This run uses the IHP SG13G2 PDK with a modified .lib file. The gates' delay, capacitance and power values were changed, so the results differ from those of the original IHP SG13G2. The other PDK files (.lef, .gds, wire RC) are unchanged.

File: src/rtl/ex_muldiv_unit.sv
// Execute-stage multiply/divide unit: fixed-latency multiplier plus a
// restoring radix-2 divider, one operation in flight, valid/ready handshake.
module ex_muldiv_unit #(
   parameter int DATA_W  = 32,
   parameter int MUL_LAT = 2,
   parameter int TAG_W   = 5
) (
   input  logic              clk,
   input  logic              rst,
   input  logic              flush,
   input  logic              in_valid,
   output logic              in_ready,
   input  logic [2:0]        in_op,
   input  logic [DATA_W-1:0] in_src1,
   input  logic [DATA_W-1:0] in_src2,
   input  logic [TAG_W-1:0]  in_tag,
   output logic              out_valid,
   input  logic              out_ready,
   output logic [DATA_W-1:0] out_result,
   output logic [TAG_W-1:0]  out_tag,
   output logic              busy
);

   localparam int CNT_W = $clog2(DATA_W + 1);
   localparam logic [CNT_W-1:0]  CNT_ONE = CNT_W'(1);
   localparam logic [DATA_W-1:0] MIN_NEG = {1'b1, {(DATA_W-1){1'b0}}};

   typedef enum logic [1:0] {ST_IDLE, ST_MUL, ST_DIV, ST_DONE} state_t;

   state_t state_q, state_d;

   logic [1:0]        op_q;
   logic [TAG_W-1:0]  tag_q;
   logic [DATA_W-1:0] a_q, b_q;
   logic [DATA_W-1:0] rem_q, quo_q, dvs_q;
   logic              neg_q_q, neg_r_q;
   logic [CNT_W-1:0]  cnt_q;
   logic [DATA_W-1:0] res_q;
   logic [TAG_W-1:0]  otag_q;

   logic              accept, in_is_div, in_signed, in_is_mod;
   logic              div_zero, div_ovf, div_special;
   logic [DATA_W-1:0] src1_mag, src2_mag;

   assign in_ready    = (state_q == ST_IDLE) || (state_q == ST_DONE && out_ready);
   assign accept      = in_valid && in_ready && !flush;
   assign in_is_div   = in_op[2];
   assign in_signed   = !in_op[0];
   assign in_is_mod   = in_op[1];
   assign div_zero    = (in_src2 == '0);
   assign div_ovf     = in_signed && (in_src1 == MIN_NEG) && (in_src2 == '1);
   assign div_special = in_is_div && (div_zero || div_ovf);
   assign src1_mag    = (in_signed && in_src1[DATA_W-1]) ? -in_src1 : in_src1;
   assign src2_mag    = (in_signed && in_src2[DATA_W-1]) ? -in_src2 : in_src2;

   // one multiplier serves all three flavours: MULHU zero-extends, others sign-extend
   logic                ext_a, ext_b;
   logic [2*DATA_W-1:0] prod;
   logic [DATA_W-1:0]   mul_res;

   assign ext_a   = (op_q != 2'b10) && a_q[DATA_W-1];
   assign ext_b   = (op_q != 2'b10) && b_q[DATA_W-1];
   assign prod    = {{DATA_W{ext_a}}, a_q} * {{DATA_W{ext_b}}, b_q};
   assign mul_res = (op_q == 2'b01 || op_q == 2'b10) ? prod[2*DATA_W-1:DATA_W]
                                                     : prod[DATA_W-1:0];

   logic [DATA_W:0]   rem_sh, diff;
   logic [DATA_W-1:0] q_fix, r_fix, div_res;

   assign rem_sh  = {rem_q, quo_q[DATA_W-1]};
   assign diff    = rem_sh - {1'b0, dvs_q};
   assign q_fix   = neg_q_q ? -quo_q : quo_q;
   assign r_fix   = neg_r_q ? -rem_q : rem_q;
   assign div_res = op_q[1] ? r_fix : q_fix;

   always_ff @(posedge clk or negedge rst) begin
      if (!rst) state_q <= ST_IDLE;
      else      state_q <= state_d;
   end

   always_comb begin
      state_d = state_q;
      case (state_q)
         ST_IDLE, ST_DONE: begin
            if (accept)                               state_d = in_is_div ? ST_DIV : ST_MUL;
            else if (state_q == ST_DONE && out_ready) state_d = ST_IDLE;
         end
         ST_MUL, ST_DIV: if (cnt_q == '0) state_d = ST_DONE;
         default:        state_d = ST_IDLE;
      endcase
      if (flush) state_d = ST_IDLE;
   end

   always_ff @(posedge clk or negedge rst) begin
      if (!rst) begin
         op_q    <= '0;
         tag_q   <= '0;
         a_q     <= '0;
         b_q     <= '0;
         rem_q   <= '0;
         quo_q   <= '0;
         dvs_q   <= '0;
         neg_q_q <= 1'b0;
         neg_r_q <= 1'b0;
         cnt_q   <= '0;
         res_q   <= '0;
         otag_q  <= '0;
      end else if (accept) begin
         op_q  <= in_op[1:0];
         tag_q <= in_tag;
         a_q   <= in_src1;
         b_q   <= in_src2;
         dvs_q <= src2_mag;
         if (div_special) begin
            // preload quotient/remainder so the single fixup cycle yields the fixed answer
            quo_q   <= div_zero ? '1 : MIN_NEG;
            rem_q   <= div_zero ? in_src1 : '0;
            neg_q_q <= 1'b0;
            neg_r_q <= 1'b0;
            cnt_q   <= '0;
         end else begin
            quo_q   <= src1_mag;
            rem_q   <= '0;
            neg_q_q <= in_signed && (in_src1[DATA_W-1] ^ in_src2[DATA_W-1]);
            neg_r_q <= in_signed && in_src1[DATA_W-1];
            cnt_q   <= in_is_div ? CNT_W'(DATA_W) : CNT_W'(MUL_LAT - 1);
         end
      end else if (!flush) begin
         case (state_q)
            ST_MUL: begin
               if (cnt_q == '0) begin
                  res_q  <= mul_res;
                  otag_q <= tag_q;
               end else begin
                  cnt_q <= cnt_q - CNT_ONE;
               end
            end
            ST_DIV: begin
               if (cnt_q != '0) begin
                  rem_q <= diff[DATA_W] ? rem_sh[DATA_W-1:0] : diff[DATA_W-1:0];
                  quo_q <= {quo_q[DATA_W-2:0], !diff[DATA_W]};
                  cnt_q <= cnt_q - CNT_ONE;
               end else begin
                  res_q  <= div_res;
                  otag_q <= tag_q;
               end
            end
            default: ;
         endcase
      end
   end

   assign out_valid  = (state_q == ST_DONE);
   assign busy       = (state_q != ST_IDLE);
   assign out_result = res_q;
   assign out_tag    = otag_q;

endmodule

File: config.mk
export PLATFORM = ihp-sg13g2
export DESIGN_NAME = ex_muldiv_unit
export DESIGN_NICKNAME = d
export VERILOG_FILES = /design/src/rtl/ex_muldiv_unit.sv
export SDC_FILE = /design/constraint.sdc
export NUM_CORES = 2
export LEC_CHECK = 0
export BUFFER_PORTS_ARGS = -buffer_cell sg13g2_buf_2
export CAP_MARGIN = 30
export CORE_UTILIZATION = 50
export CTS_CLUSTER_DIAMETER = 30
export DETAILED_ROUTE_END_ITERATION = 10
export LIB_FILES = /design/modified/sg13g2_stdcell_typ_1p20V_25C.lib
export REMOVE_ABC_BUFFERS = 1
export SLEW_MARGIN = 25
export SYNTH_ARGS = -nofsm -noshare
export SYNTH_HDL_FRONTEND = slang
export SYNTH_SLANG_ARGS = --single-unit
File: constraint.sdc
create_clock -name clk -period 7 [get_ports clk]
set_clock_uncertainty 0.05 [all_clocks]
set_input_delay 1.4 -clock clk [delete_from_list [all_inputs] [get_ports clk]]
set_output_delay 1.4 -clock clk [all_outputs]
set_load 0.01 [all_outputs]
File: ihp-sg13g2_excerpts/config.mk
# Some lines of ihp-sg13g2/config.mk
# A value set with ?= is a default, which the design's own settings replace.
export DONT_USE_CELLS += \
sg13g2_lgcp_1 \
sg13g2_sighold \
sg13g2_slgcp_1 \
sg13g2_dfrbp_2
export IO_PLACER_V ?= Metal2
export IO_PLACER_H ?= Metal3
export MIN_ROUTING_LAYER    ?= Metal2
export MAX_ROUTING_LAYER    ?= Metal5
File: ihp-sg13g2_excerpts/tech.lef
# Some lines of ihp-sg13g2/lef/sg13g2_tech.lef
LAYER Metal1
  TYPE ROUTING ;
  DIRECTION HORIZONTAL ;
  PITCH 0.42 ;
  WIDTH 0.16 ;
END Metal1
LAYER Metal2
  TYPE ROUTING ;
  DIRECTION VERTICAL ;
  PITCH 0.48 ;
  WIDTH 0.20 ;
END Metal2
LAYER Metal3
  TYPE ROUTING ;
  DIRECTION HORIZONTAL ;
  PITCH 0.42 ;
  WIDTH 0.20 ;
END Metal3
LAYER Metal4
  TYPE ROUTING ;
  DIRECTION VERTICAL ;
  PITCH 0.48 ;
  WIDTH 0.20 ;
END Metal4
LAYER Metal5
  TYPE ROUTING ;
  DIRECTION HORIZONTAL ;
  PITCH 0.42 ;
  WIDTH 0.20 ;
END Metal5
# Some lines of ihp-sg13g2/lef/sg13g2_stdcell.lef
SITE CoreSite
  CLASS CORE ;
  SIZE 0.48 BY 3.78 ;
END CoreSite
File: ihp-sg13g2_excerpts/setRC.tcl
# Some lines of ihp-sg13g2/setRC.tcl
# kohm/um and pF/um, for estimates until the routed wires are extracted.
set_layer_rc -layer Metal2 -resistance 2.53519E-03 -capacitance 1.69121E-04
set_layer_rc -layer Metal3 -resistance 1.54329E-03 -capacitance 1.82832E-04
set_layer_rc -layer Metal4 -resistance 6.31424E-04 -capacitance 1.66454E-04
set_layer_rc -layer Metal5 -resistance 6.84051E-04 -capacitance 8.57431E-05
set_wire_rc -signal -resistance 2.07259E-03 -capacitance 1.73072E-04
set_wire_rc -clock -resistance 2.48603E-03 -capacitance 1.44812E-04
File: ihp-sg13g2_excerpts/modified/cells.lib
/* modified .lib (not the original values) */
/* An excerpt, not the whole library; the values are the modified ones that the flow read. It holds,
   for a selection of cell families, the type with the most instances after synthesis. Some cells of
   the worst setup path after synthesis are included. Delay tables are given for some arcs of that
   path, cut to the rows and columns near its slews and loads. Of an arc's conditions, only those
   that set its delay on the path are kept. Further tables are examples, with their first few index
   points only. Other cells, attributes and tables are omitted. */
/* /design/modified/sg13g2_stdcell_typ_1p20V_25C.lib (modified) */
library (sg13g2_stdcell_typ_1p20V_25C) {
  delay_model : table_lookup;
  capacitive_load_unit (1,pf);
  leakage_power_unit : "1pW";
  time_unit : "1ns";
  voltage_unit : "1V";
  input_threshold_pct_fall : 50;
  input_threshold_pct_rise : 50;
  nom_voltage : 1.2;
  output_threshold_pct_fall : 50;
  output_threshold_pct_rise : 50;
  slew_lower_threshold_pct_fall : 20;
  slew_lower_threshold_pct_rise : 20;
  slew_upper_threshold_pct_fall : 80;
  slew_upper_threshold_pct_rise : 80;
  power_lut_template (POWER_7x7ds1) {
    variable_1 : input_transition_time;
    variable_2 : total_output_net_capacitance;
  }
  lu_table_template (TIMING_DELAY_7x7ds1) {
    variable_1 : input_net_transition;
    variable_2 : total_output_net_capacitance;
  }
  cell (sg13g2_a21oi_1) {
    area : 9.072;
    cell_leakage_power : 56.0937;
    pin (Y) {
      direction : "output";
      function : "!((A1*A2)+B1)";
      max_capacitance : 0.3;
      timing () {
        related_pin : "A2";
        timing_sense : negative_unate;
        timing_type : combinational;
        cell_fall (TIMING_DELAY_7x7ds1) {
          index_1 ("0.0186, 0.0966");
          index_2 ("0.001, 0.0234, 0.039");
          values ( \
            "0.0345439, 0.109212, 0.15978", \
            "0.0572949, 0.138711, 0.189698" \
          );
        }
      }
    }
    pin (A1) {
      direction : "input";
      capacitance : 0.00256183;
      rise_capacitance : 0.00253803;
      fall_capacitance : 0.00258563;
    }
    pin (A2) {
      direction : "input";
      capacitance : 0.00259207;
      rise_capacitance : 0.00263145;
      fall_capacitance : 0.00255269;
    }
    pin (B1) {
      direction : "input";
      capacitance : 0.00244655;
      rise_capacitance : 0.00250648;
      fall_capacitance : 0.00238662;
    }
  }
  cell (sg13g2_and2_1) {
    area : 9.072;
    cell_leakage_power : 99.0792;
    pin (X) {
      direction : "output";
      function : "(A*B)";
      max_capacitance : 0.3;
      timing () {
        related_pin : "B";
        timing_sense : positive_unate;
        timing_type : combinational;
        cell_rise (TIMING_DELAY_7x7ds1) {
          index_1 ("0.0186, 0.0966, 0.174");
          index_2 ("0.001, 0.0234");
          values ( \
            "0.0871632, 0.17184", \
            "0.125192, 0.210839", \
            "0.151118, 0.238239" \
          );
        }
      }
    }
    pin (A) {
      direction : "input";
      capacitance : 0.00244086;
      rise_capacitance : 0.0024426;
      fall_capacitance : 0.00243911;
    }
    pin (B) {
      direction : "input";
      capacitance : 0.00243468;
      rise_capacitance : 0.00248592;
      fall_capacitance : 0.00238343;
    }
  }
  cell (sg13g2_buf_1) {
    area : 7.2576;
    cell_leakage_power : 94.8726;
    pin (X) {
      direction : "output";
      function : "A";
      max_capacitance : 0.3;
    }
    pin (A) {
      direction : "input";
      capacitance : 0.00208232;
      rise_capacitance : 0.00210931;
      fall_capacitance : 0.00205533;
    }
  }
  cell (sg13g2_buf_4) {
    area : 14.5152;
    pin (X) {
      direction : "output";
      function : "A";
      max_capacitance : 1.2;
      timing () {
        related_pin : "A";
        timing_sense : positive_unate;
        timing_type : combinational;
        cell_rise (TIMING_DELAY_7x7ds1) {
          index_1 ("0.0186, 0.0966");
          index_2 ("0.001, 0.0936");
          values ( \
            "0.0857439, 0.177231", \
            "0.1362, 0.229118" \
          );
        }
      }
    }
    pin (A) {
      direction : "input";
      capacitance : 0.00340598;
      rise_capacitance : 0.00355046;
      fall_capacitance : 0.0032615;
    }
  }
  cell (sg13g2_dfrbpq_1) {
    area : 48.9888;
    cell_leakage_power : 464.57;
    pin (Q) {
      direction : "output";
      function : "IQ";
      max_capacitance : 0.3;
      timing () {
        related_pin : "CLK";
        timing_sense : non_unate;
        timing_type : rising_edge;
        cell_rise (TIMING_DELAY_7x7ds1) {
          index_1 ("0.0186, 0.0966, 0.174");
          index_2 ("0.001, 0.0234, 0.039");
          values ( \
            "0.19539, 0.276945, 0.33109", \
            "0.242354, 0.324627, 0.378918", \
            "0.27444, 0.356563, 0.410839" \
          );
        }
      }
    }
    pin (CLK) {
      direction : "input";
      capacitance : 0.00279738;
      rise_capacitance : 0.00299904;
      fall_capacitance : 0.0025621;
    }
    pin (D) {
      direction : "input";
      capacitance : 0.00143382;
      rise_capacitance : 0.00142363;
      fall_capacitance : 0.00144402;
    }
    pin (RESET_B) {
      direction : "input";
      capacitance : 0.00513753;
      rise_capacitance : 0.00514756;
      fall_capacitance : 0.00512916;
    }
    ff (IQ,IQN) {
      clear : "RESET_B'";
      clocked_on : "CLK";
      next_state : "D";
    }
  }
  cell (sg13g2_inv_1) {
    area : 5.4432;
    cell_leakage_power : 45.3623;
    pin (Y) {
      direction : "output";
      function : "!(A)";
      max_capacitance : 0.3;
      timing () {
        related_pin : "A";
        timing_sense : negative_unate;
        timing_type : combinational;
        cell_rise (TIMING_DELAY_7x7ds1) {
          index_1 ("0.0186, 0.0966");
          index_2 ("0.001, 0.0234");
          values ( \
            "0.0183026, 0.0755582", \
            "0.0354517, 0.113367" \
          );
        }
      }
    }
    pin (A) {
      direction : "input";
      capacitance : 0.00289612;
      rise_capacitance : 0.00294839;
      fall_capacitance : 0.00284387;
    }
  }
  cell (sg13g2_mux2_1) {
    area : 18.144;
    cell_leakage_power : 197.071;
    pin (X) {
      direction : "output";
      function : "(!S*A0)+(S*A1)";
      max_capacitance : 0.3;
      timing () {
        related_pin : "A0";
        timing_sense : positive_unate;
        timing_type : combinational;
        cell_rise (TIMING_DELAY_7x7ds1) {
          index_1 ("0.0186, 0.0966, 0.174");
          index_2 ("0.001, 0.0234");
          values ( \
            "0.0863164, 0.163473", \
            "0.125117, 0.202637", \
            "0.151521, 0.230016" \
          );
        }
      }
    }
    pin (A0) {
      direction : "input";
      capacitance : 0.00214102;
      rise_capacitance : 0.00217372;
      fall_capacitance : 0.00210832;
    }
    pin (A1) {
      direction : "input";
      capacitance : 0.00222115;
      rise_capacitance : 0.00225371;
      fall_capacitance : 0.00218859;
    }
    pin (S) {
      direction : "input";
      capacitance : 0.00388874;
      rise_capacitance : 0.00392437;
      fall_capacitance : 0.0038531;
    }
  }
  cell (sg13g2_nand2_1) {
    area : 7.2576;
    cell_leakage_power : 67.4338;
    pin (Y) {
      direction : "output";
      function : "!(A*B)";
      max_capacitance : 0.3;
      internal_power () {
        related_pin : "B";
        rise_power (POWER_7x7ds1) {
          index_1 ("0.0186, 0.0966, 0.174");
          index_2 ("0.001, 0.0234");
          values ( \
            "0.00205242, 0.00220766", \
            "0.00189191, 0.00206443", \
            "0.00201432, 0.00199954" \
          );
        }
      }
    }
    pin (A) {
      direction : "input";
      capacitance : 0.0031168;
      rise_capacitance : 0.00316185;
      fall_capacitance : 0.00307176;
    }
    pin (B) {
      direction : "input";
      capacitance : 0.00321637;
      rise_capacitance : 0.00334371;
      fall_capacitance : 0.00308902;
    }
  }
  cell (sg13g2_nand2b_1) {
    area : 9.072;
    pin (Y) {
      direction : "output";
      function : "!(!A_N*B)";
      max_capacitance : 0.3;
      timing () {
        related_pin : "B";
        timing_sense : negative_unate;
        timing_type : combinational;
        cell_fall (TIMING_DELAY_7x7ds1) {
          index_1 ("0.0966, 0.174");
          index_2 ("0.001, 0.0234, 0.039");
          values ( \
            "0.0434301, 0.119256, 0.165321", \
            "0.0535524, 0.14117, 0.189531" \
          );
        }
      }
    }
    pin (A_N) {
      direction : "input";
      capacitance : 0.00242155;
      rise_capacitance : 0.00245387;
      fall_capacitance : 0.00238924;
    }
    pin (B) {
      direction : "input";
      capacitance : 0.0032674;
      rise_capacitance : 0.00339521;
      fall_capacitance : 0.0031396;
    }
  }
  cell (sg13g2_nor2_1) {
    area : 7.2576;
    cell_leakage_power : 37.3156;
    pin (Y) {
      direction : "output";
      function : "!(A+B)";
      max_capacitance : 0.3;
    }
    pin (A) {
      direction : "input";
      capacitance : 0.00294946;
      rise_capacitance : 0.00292181;
      fall_capacitance : 0.0029771;
    }
    pin (B) {
      direction : "input";
      capacitance : 0.00283149;
      rise_capacitance : 0.00290299;
      fall_capacitance : 0.00275998;
    }
  }
  cell (sg13g2_nor3_1) {
    area : 9.072;
    pin (Y) {
      direction : "output";
      function : "!(A+B+C)";
      max_capacitance : 0.3;
      timing () {
        related_pin : "A";
        timing_sense : negative_unate;
        timing_type : combinational;
        cell_rise (TIMING_DELAY_7x7ds1) {
          index_1 ("0.0186, 0.0966");
          index_2 ("0.001, 0.0234, 0.039");
          values ( \
            "0.103635, 0.372063, 0.556392", \
            "0.138159, 0.409028, 0.593935" \
          );
        }
      }
      timing () {
        related_pin : "C";
        timing_sense : negative_unate;
        timing_type : combinational;
        cell_rise (TIMING_DELAY_7x7ds1) {
          index_1 ("0.0186, 0.0966");
          index_2 ("0.001, 0.0234");
          values ( \
            "0.0742095, 0.345469", \
            "0.107903, 0.385182" \
          );
        }
      }
    }
    pin (A) {
      direction : "input";
      capacitance : 0.00292065;
      rise_capacitance : 0.00288103;
      fall_capacitance : 0.00296027;
    }
    pin (B) {
      direction : "input";
      capacitance : 0.00293159;
      rise_capacitance : 0.00292227;
      fall_capacitance : 0.00294092;
    }
    pin (C) {
      direction : "input";
      capacitance : 0.0028118;
      rise_capacitance : 0.00288689;
      fall_capacitance : 0.0027367;
    }
  }
  cell (sg13g2_o21ai_1) {
    area : 9.072;
    cell_leakage_power : 56.988;
    pin (Y) {
      direction : "output";
      function : "!((A1+A2)*B1)";
      max_capacitance : 0.3;
      timing () {
        related_pin : "B1";
        timing_sense : negative_unate;
        timing_type : combinational;
        when : "(!A1 * A2)";
        cell_rise (TIMING_DELAY_7x7ds1) {
          index_1 ("0.0186, 0.0966, 0.174");
          index_2 ("0.001, 0.0234");
          values ( \
            "0.0246386, 0.0976312", \
            "0.0469925, 0.138421", \
            "0.0587616, 0.172443" \
          );
        }
      }
      internal_power () {
        related_pin : "B1";
        rise_power (POWER_7x7ds1) {
          index_1 ("0.0186, 0.0966");
          index_2 ("0.001, 0.0234, 0.039");
          values ( \
            "0.00184697, 0.00240706, 0.00239875", \
            "0.00167971, 0.00214965, 0.00219215" \
          );
        }
      }
    }
    pin (A1) {
      direction : "input";
      capacitance : 0.00313554;
      rise_capacitance : 0.00322169;
      fall_capacitance : 0.0030494;
    }
    pin (A2) {
      direction : "input";
      capacitance : 0.00310676;
      rise_capacitance : 0.00328061;
      fall_capacitance : 0.0029329;
    }
    pin (B1) {
      direction : "input";
      capacitance : 0.00298496;
      rise_capacitance : 0.00306865;
      fall_capacitance : 0.00290127;
    }
  }
  cell (sg13g2_or2_1) {
    area : 9.072;
    cell_leakage_power : 85.0223;
    pin (X) {
      direction : "output";
      function : "(A+B)";
      max_capacitance : 0.3;
      timing () {
        related_pin : "A";
        timing_sense : positive_unate;
        timing_type : combinational;
        cell_rise (TIMING_DELAY_7x7ds1) {
          index_1 ("0.0186, 0.0966, 0.174");
          index_2 ("0.001, 0.0234, 0.039");
          values ( \
            "0.0400204, 0.0868621, 0.1177", \
            "0.0664066, 0.11362, 0.144495", \
            "0.0834229, 0.131253, 0.162099" \
          );
        }
      }
    }
    pin (A) {
      direction : "input";
      capacitance : 0.00187625;
      rise_capacitance : 0.00186907;
      fall_capacitance : 0.00188342;
    }
    pin (B) {
      direction : "input";
      capacitance : 0.00174581;
      rise_capacitance : 0.00178521;
      fall_capacitance : 0.00170641;
    }
  }
  cell (sg13g2_xnor2_1) {
    area : 14.5152;
    cell_leakage_power : 114.913;
    pin (Y) {
      direction : "output";
      function : "!(A^B)";
      max_capacitance : 0.3;
      timing () {
        related_pin : "A";
        timing_sense : non_unate;
        timing_type : combinational;
        cell_rise (TIMING_DELAY_7x7ds1) {
          index_1 ("0.0186, 0.0966");
          index_2 ("0.001, 0.0234, 0.039");
          values ( \
            "0.0658193, 0.225562, 0.33438", \
            "0.0991447, 0.264485, 0.373744" \
          );
        }
      }
      internal_power () {
        related_pin : "B";
        rise_power (POWER_7x7ds1) {
          index_1 ("0.0186, 0.0966, 0.174");
          index_2 ("0.001, 0.0234");
          values ( \
            "0.00723874, 0.00720866", \
            "0.0069319, 0.00707536", \
            "0.00693698, 0.00708804" \
          );
        }
      }
    }
    pin (A) {
      direction : "input";
      capacitance : 0.00539692;
      rise_capacitance : 0.00542878;
      fall_capacitance : 0.00536506;
    }
    pin (B) {
      direction : "input";
      capacitance : 0.00488478;
      rise_capacitance : 0.00490523;
      fall_capacitance : 0.00486433;
    }
  }
}
Results with the modified .lib:
Cells and area after synthesis, for the excerpt's cell types:

Instances and area
* nand2_1: count 1867, total area 13549.9 µm²
* xnor2_1: count 1766, total area 25633.8 µm²
* o21ai_1: count 1310, total area 11884.3 µm²
* buf_1: count 1058, total area 7678.5 µm²
* nor2_1: count 739, total area 5363.4 µm²
* a21oi_1: count 728, total area 6604.4 µm²
* and2_1: count 300, total area 2721.6 µm²
* inv_1: count 243, total area 1322.7 µm²
* or2_1: count 239, total area 2168.2 µm²
* nand2b_1: count 231, total area 2095.6 µm²
* buf_4: count 229, total area 3324.0 µm²
* dfrbpq_1: count 213, total area 10434.6 µm²
* nor3_1: count 190, total area 1723.7 µm²
* mux2_1: count 86, total area 1560.4 µm²
* other types (25): count 2882, total area 38498.5 µm²
* total: count 12081, total area 134563.8 µm²

Slew, load and delay along the worst setup path after synthesis:

OpenSTA, ideal clock, no wires.

* kind: input -> register
* input arrival: 1.4000 ns

Arcs
* buf_2: pins A->X, edges fall->fall, slew at the input 0.0000 ns, fanout 5, output load 0.0167 pF, cell delay 0.0888 ns
* nor3_1: pins A->Y, edges fall->rise, slew at the input 0.0460 ns, fanout 2, output load 0.0052 pF, cell delay 0.1656 ns
* nor2b_1: pins B_N->Y, edges rise->rise, slew at the input 0.1470 ns, fanout 2, output load 0.0052 pF, cell delay 0.1942 ns
* nor2b_1: pins B_N->Y, edges rise->rise, slew at the input 0.0926 ns, fanout 2, output load 0.0052 pF, cell delay 0.1729 ns
* nor2b_1: pins B_N->Y, edges rise->rise, slew at the input 0.0933 ns, fanout 2, output load 0.0052 pF, cell delay 0.1733 ns
* nor2b_1: pins B_N->Y, edges rise->rise, slew at the input 0.0925 ns, fanout 2, output load 0.0063 pF, cell delay 0.1821 ns
* nand2b_1: pins B->Y, edges rise->fall, slew at the input 0.1053 ns, fanout 3, output load 0.0087 pF, cell delay 0.0712 ns
* nor3_1: pins C->Y, edges fall->rise, slew at the input 0.0508 ns, fanout 2, output load 0.0063 pF, cell delay 0.1531 ns
* nand2b_1: pins B->Y, edges rise->fall, slew at the input 0.1639 ns, fanout 3, output load 0.0087 pF, cell delay 0.0820 ns
* nor3_1: pins C->Y, edges fall->rise, slew at the input 0.0560 ns, fanout 2, output load 0.0063 pF, cell delay 0.1555 ns
* nand2b_1: pins B->Y, edges rise->fall, slew at the input 0.1648 ns, fanout 3, output load 0.0087 pF, cell delay 0.0821 ns
* nor3_1: pins C->Y, edges fall->rise, slew at the input 0.0561 ns, fanout 2, output load 0.0063 pF, cell delay 0.1555 ns
* (+7 left out)
* nor3_1: pins C->Y, edges fall->rise, slew at the input 0.0561 ns, fanout 2, output load 0.0063 pF, cell delay 0.1555 ns
* nand2b_1: pins B->Y, edges rise->fall, slew at the input 0.1648 ns, fanout 3, output load 0.0087 pF, cell delay 0.0821 ns
* nor3_1: pins C->Y, edges fall->rise, slew at the input 0.0561 ns, fanout 2, output load 0.0055 pF, cell delay 0.1456 ns
* nor2b_1: pins B_N->Y, edges rise->rise, slew at the input 0.1519 ns, fanout 3, output load 0.0077 pF, cell delay 0.2162 ns
* and2_1: pins B->X, edges rise->rise, slew at the input 0.1234 ns, fanout 1, output load 0.0021 pF, cell delay 0.1384 ns
* buf_1: pins A->X, edges rise->rise, slew at the input 0.0314 ns, fanout 2, output load 0.0064 pF, cell delay 0.0861 ns
* buf_4: pins A->X, edges rise->rise, slew at the input 0.0446 ns, fanout 10, output load 0.0278 pF, cell delay 0.1292 ns
* and2_1: pins B->X, edges rise->rise, slew at the input 0.0549 ns, fanout 1, output load 0.0036 pF, cell delay 0.1146 ns
* buf_4: pins A->X, edges rise->rise, slew at the input 0.0378 ns, fanout 8, output load 0.0322 pF, cell delay 0.1290 ns
* buf_8: pins A->X, edges rise->rise, slew at the input 0.0597 ns, fanout 10, output load 0.0268 pF, cell delay 0.1040 ns
* a21oi_1: pins A2->Y, edges rise->fall, slew at the input 0.0347 ns, fanout 1, output load 0.0029 pF, cell delay 0.0457 ns
* o21ai_1: pins B1->Y, edges fall->rise, slew at the input 0.0373 ns, fanout 1, output load 0.0014 pF, cell delay 0.0315 ns

* arrival time: 5.2494 ns
* required time: 6.7901 ns
* path slack: 1.5407 ns

Results with the modified .lib:
==> results.json <==
{
  "status": "finished, violations left",
  "violations": "max-fanout violations",
  "antenna_found_initial": 3,
  "finalSetupViolCount": 0,
  "cts_tree": "done",
  "yosysSeqAreaShare": 0.0775,
  "gp_congestion": 0.557,
  "grt_pass1_vias": 71639,
  "num_rows": 136,
  "max_stage_delay_ns": 0.43,
  "grt_pass1_wl_um": 503000,
  "io_buffers": 116,
  "fanout_violations": 1,
  "max_freq_mhz": 152,
  "clock_latency_ns": 0.40,
  "die_x_um": 554,
  "cts_sinks": 213,
  "wl_per_cell_um": 29.4,
  "syn_area_per_cell_um2": 11.1,
  "grt_max_degree": 17,
  "crit_slowest_cell": "dfrbpq_1",
  "tightest_slew_ns": 0.674,
  "final_layout_size_suffix_gt1_frac": 0.0449,
  "overflow": 0,
  "drv_slew": 0,
  "netlist_area_mm2": 0.135,
  "dp_cells": 11423,
  "hold_viol_final": 0,
  "cap_viol_max_count": 0,
  "crit_arrival_ns": 6.79,
  "cp_common_cell": "a21oi_1",
  "initial_core_util": 0.505,
  "crit_fanout": 8,
  "io_pins": 117,
  "ys_ff_latch": 213,
  "final_cells": 11598,
  "worstSetupPathType": "flip-flop to flip-flop",
  "num_vias": 77863,
  "fill_cells": 16660,
  "post-place-ws_ns": 0.272,
  "syn_to_final_growth_pct": -4.29,
  "grt_util_all_layers": 0.138,
  "slew_headroom": 0.731,
  "drt_first_pass_iters": 5,
  "drc_errors": 0,
  "cp-start-kind": "flip-flop",
  "cts_root_buffer": "buf_16",
  "die_area_mm2": 0.307,
  "numCtsBuffers": 83,
  "yosysUniqueCellTypes": 39,
  "clock_path_buffers": 3,
  "drtIter0Drc": 6114,
  "ant_nets": 0,
  "coreArea_mm2": 0.266,
  "worstSetupEndpointType": "flip-flop",
  "clk_pin_slew_ns": 0.03,
  "hold_class": "flip-flop to flip-flop",
  "syn-instance-count": 12081,
  "vias_per_cell": 6.71,
  "min_period_over_period": 0.942,
  "rsz0062_at_grt": "true",
  "h-tree-depth": 4,
  "min_period_ns": 6.59,
  "hpwl_um": 289000,
  "setup_slack_ns": 0.406,
  "crit_required_ns": 7.20,
  "die_h_um": 554,
  "wl_um": 341000,
  "yosys_warnings": 1,
  "n_tap_cell": 0,
  "nets": 11621
}
## cell usage after synthesis
library cell,instances,area (um^2)
nand3_1,250,2270
o21ai_1,1310,11900
nor3_1,190,1720
inv_2,8,58.1
a221oi_1,111,1610
or3_1,82,1040
nand2_2,5,54.4
inv_1,243,1320
nor4_2,4,87.1
nand2b_1,231,2100
and4_1,39,566
and3_1,86,1090
dlygate4sd2_1,2,29.0
a21oi_2,7,102
mux2_1,86,1560
nand3b_1,43,546
and2_1,300,2720
a21o_1,295,3750
nor4_1,48,523
nand2b_2,1,14.5
nor2_2,15,163
buf_2,230,2090
nor2b_2,3,38.1
nand4_1,285,3100
or4_1,29,421
nor2b_1,139,1260
nand2_1,1867,13500
buf_1,1058,7680
dfrbpq_1,213,10400
buf_8,246,5800
buf_16,39,1770
xnor2_1,1766,25600
buf_4,229,3320
nor3_2,4,65.3
xor2_1,591,8580
a21oi_1,728,6600
nor2_1,739,5360
or2_1,239,2170
a22oi_1,320,3470
## layout by cell type (no fill, tap or decap), types with 99 or more instances in the layout
cell	count
nor2b_1	139
nand2b_1	231
nor3_1	190
nor2_1	739
nand3_1	250
dfrbpq_1	190
inv_1	253
xor2_1	591
buf_2	252
buf_1	861
a221oi_1	111
nand2_1	1867
o21ai_1	1310
or2_1	239
buf_16	99
xnor2_1	1766
a22oi_1	320
and2_1	299
nand4_1	285
a21oi_1	728
a21o_1	295
## critical path, delay by kind of cell, from the launching register on
kind                   cells  cell delay, ns
AO/OA/AOI/OAI             15            1.79
XOR/XNOR                   6            1.50
buffers and inverters      2            0.54
flip-flops                 1            0.43
AND/OR/NAND/NOR           12            2.10
## layout make-up
class	count	area (um^2)	area share
repair buffers	1182	9910	0.0770
clock inverters	27	196	0.00152
inverters	251	1380	0.0107
flip-flops and latches	213	10500	0.0813
diodes	1	5.44	0.0000423
clock buffers	111	4750	0.0369
multi-input cells	9813	102000	0.793
## registers in the layout, summed over array words and instances, names as in the netlist
| name | flops |
|---|---|
| state_q | 2 |
| dvs_q | 31 |
| out_tag | 5 |
| rem_q | 32 |
| neg_q_q | 1 |
| cnt_q | 6 |
| quo_q | 32 |
| out_result | 32 |
| b_q | 32 |
| tag_q | 5 |
| a_q | 32 |
| neg_r_q | 1 |
| op_q | 2 |
## path summary, 6_finish.rpt
kind	slack [ns]	startpoint	to	depth (start not counted)
setup / recovery	0.41	b_q[0]	out_result[22]	35
hold / removal	0.27	out_result[12]	out_result[12]	2
setup reg to reg	0.41	b_q[0]	out_result[22]	35
hold reg to reg	0.27	out_result[12]	out_result[12]	2
max in group asynchronous	3.94	rst	out_result[6]	6
min in group asynchronous	1.23	rst	cnt_q[2]	1
## routing by layer
layer	wire (um)	vias to the layer above	global-route usage
Metal5	1730	-	0.00165
Metal1	-	38443	-
Metal4	28300	85	0.0128
Metal2	151000	35821	0.306
Metal3	160000	3514	0.237
## logic make-up (layout without fill, tap and decap cells)
| family | after synthesis | after routing | share of synthesized area |
|---|---|---|---|
| compound gates | 2771 | 2771 | 0.204 |
| xor+xnor | 2357 | 2357 | 0.254 |
| buf+inv | 2055 | 1571 | 0.164 |
| flops | 213 | 213 | 0.0775 |
| mux | 86 | 86 | 0.0116 |
| other cells | 0 | 1 | 0 |
| simple gates | 4599 | 4599 | 0.289 |
## through the flow
stage,util,TNS (ns),area [um^2],hold slack [ns]
2_1_floorplan,-,-16.13,114000,0.250
3_3_place_gp,0.463,0,123000,0.257
3_5_place_dp,0.463,0,123000,0.262
4_1_cts,0.482,0,128000,0.272
5_1_grt,0.483,-0.0101,129000,0.280
6_report,0.483,0,129000,0.269
## what timing repair did
item,4_1_cts,5_1_grt
endpoints found under the setup margin,0,13
setup buffers,0,36
hold buffers,0,0
hold endpoints to repair,0,0
resized for setup,0,29
Power is not shown: default switching activity piles up to over one toggle a cycle in this logic, so the estimate is an artifact.
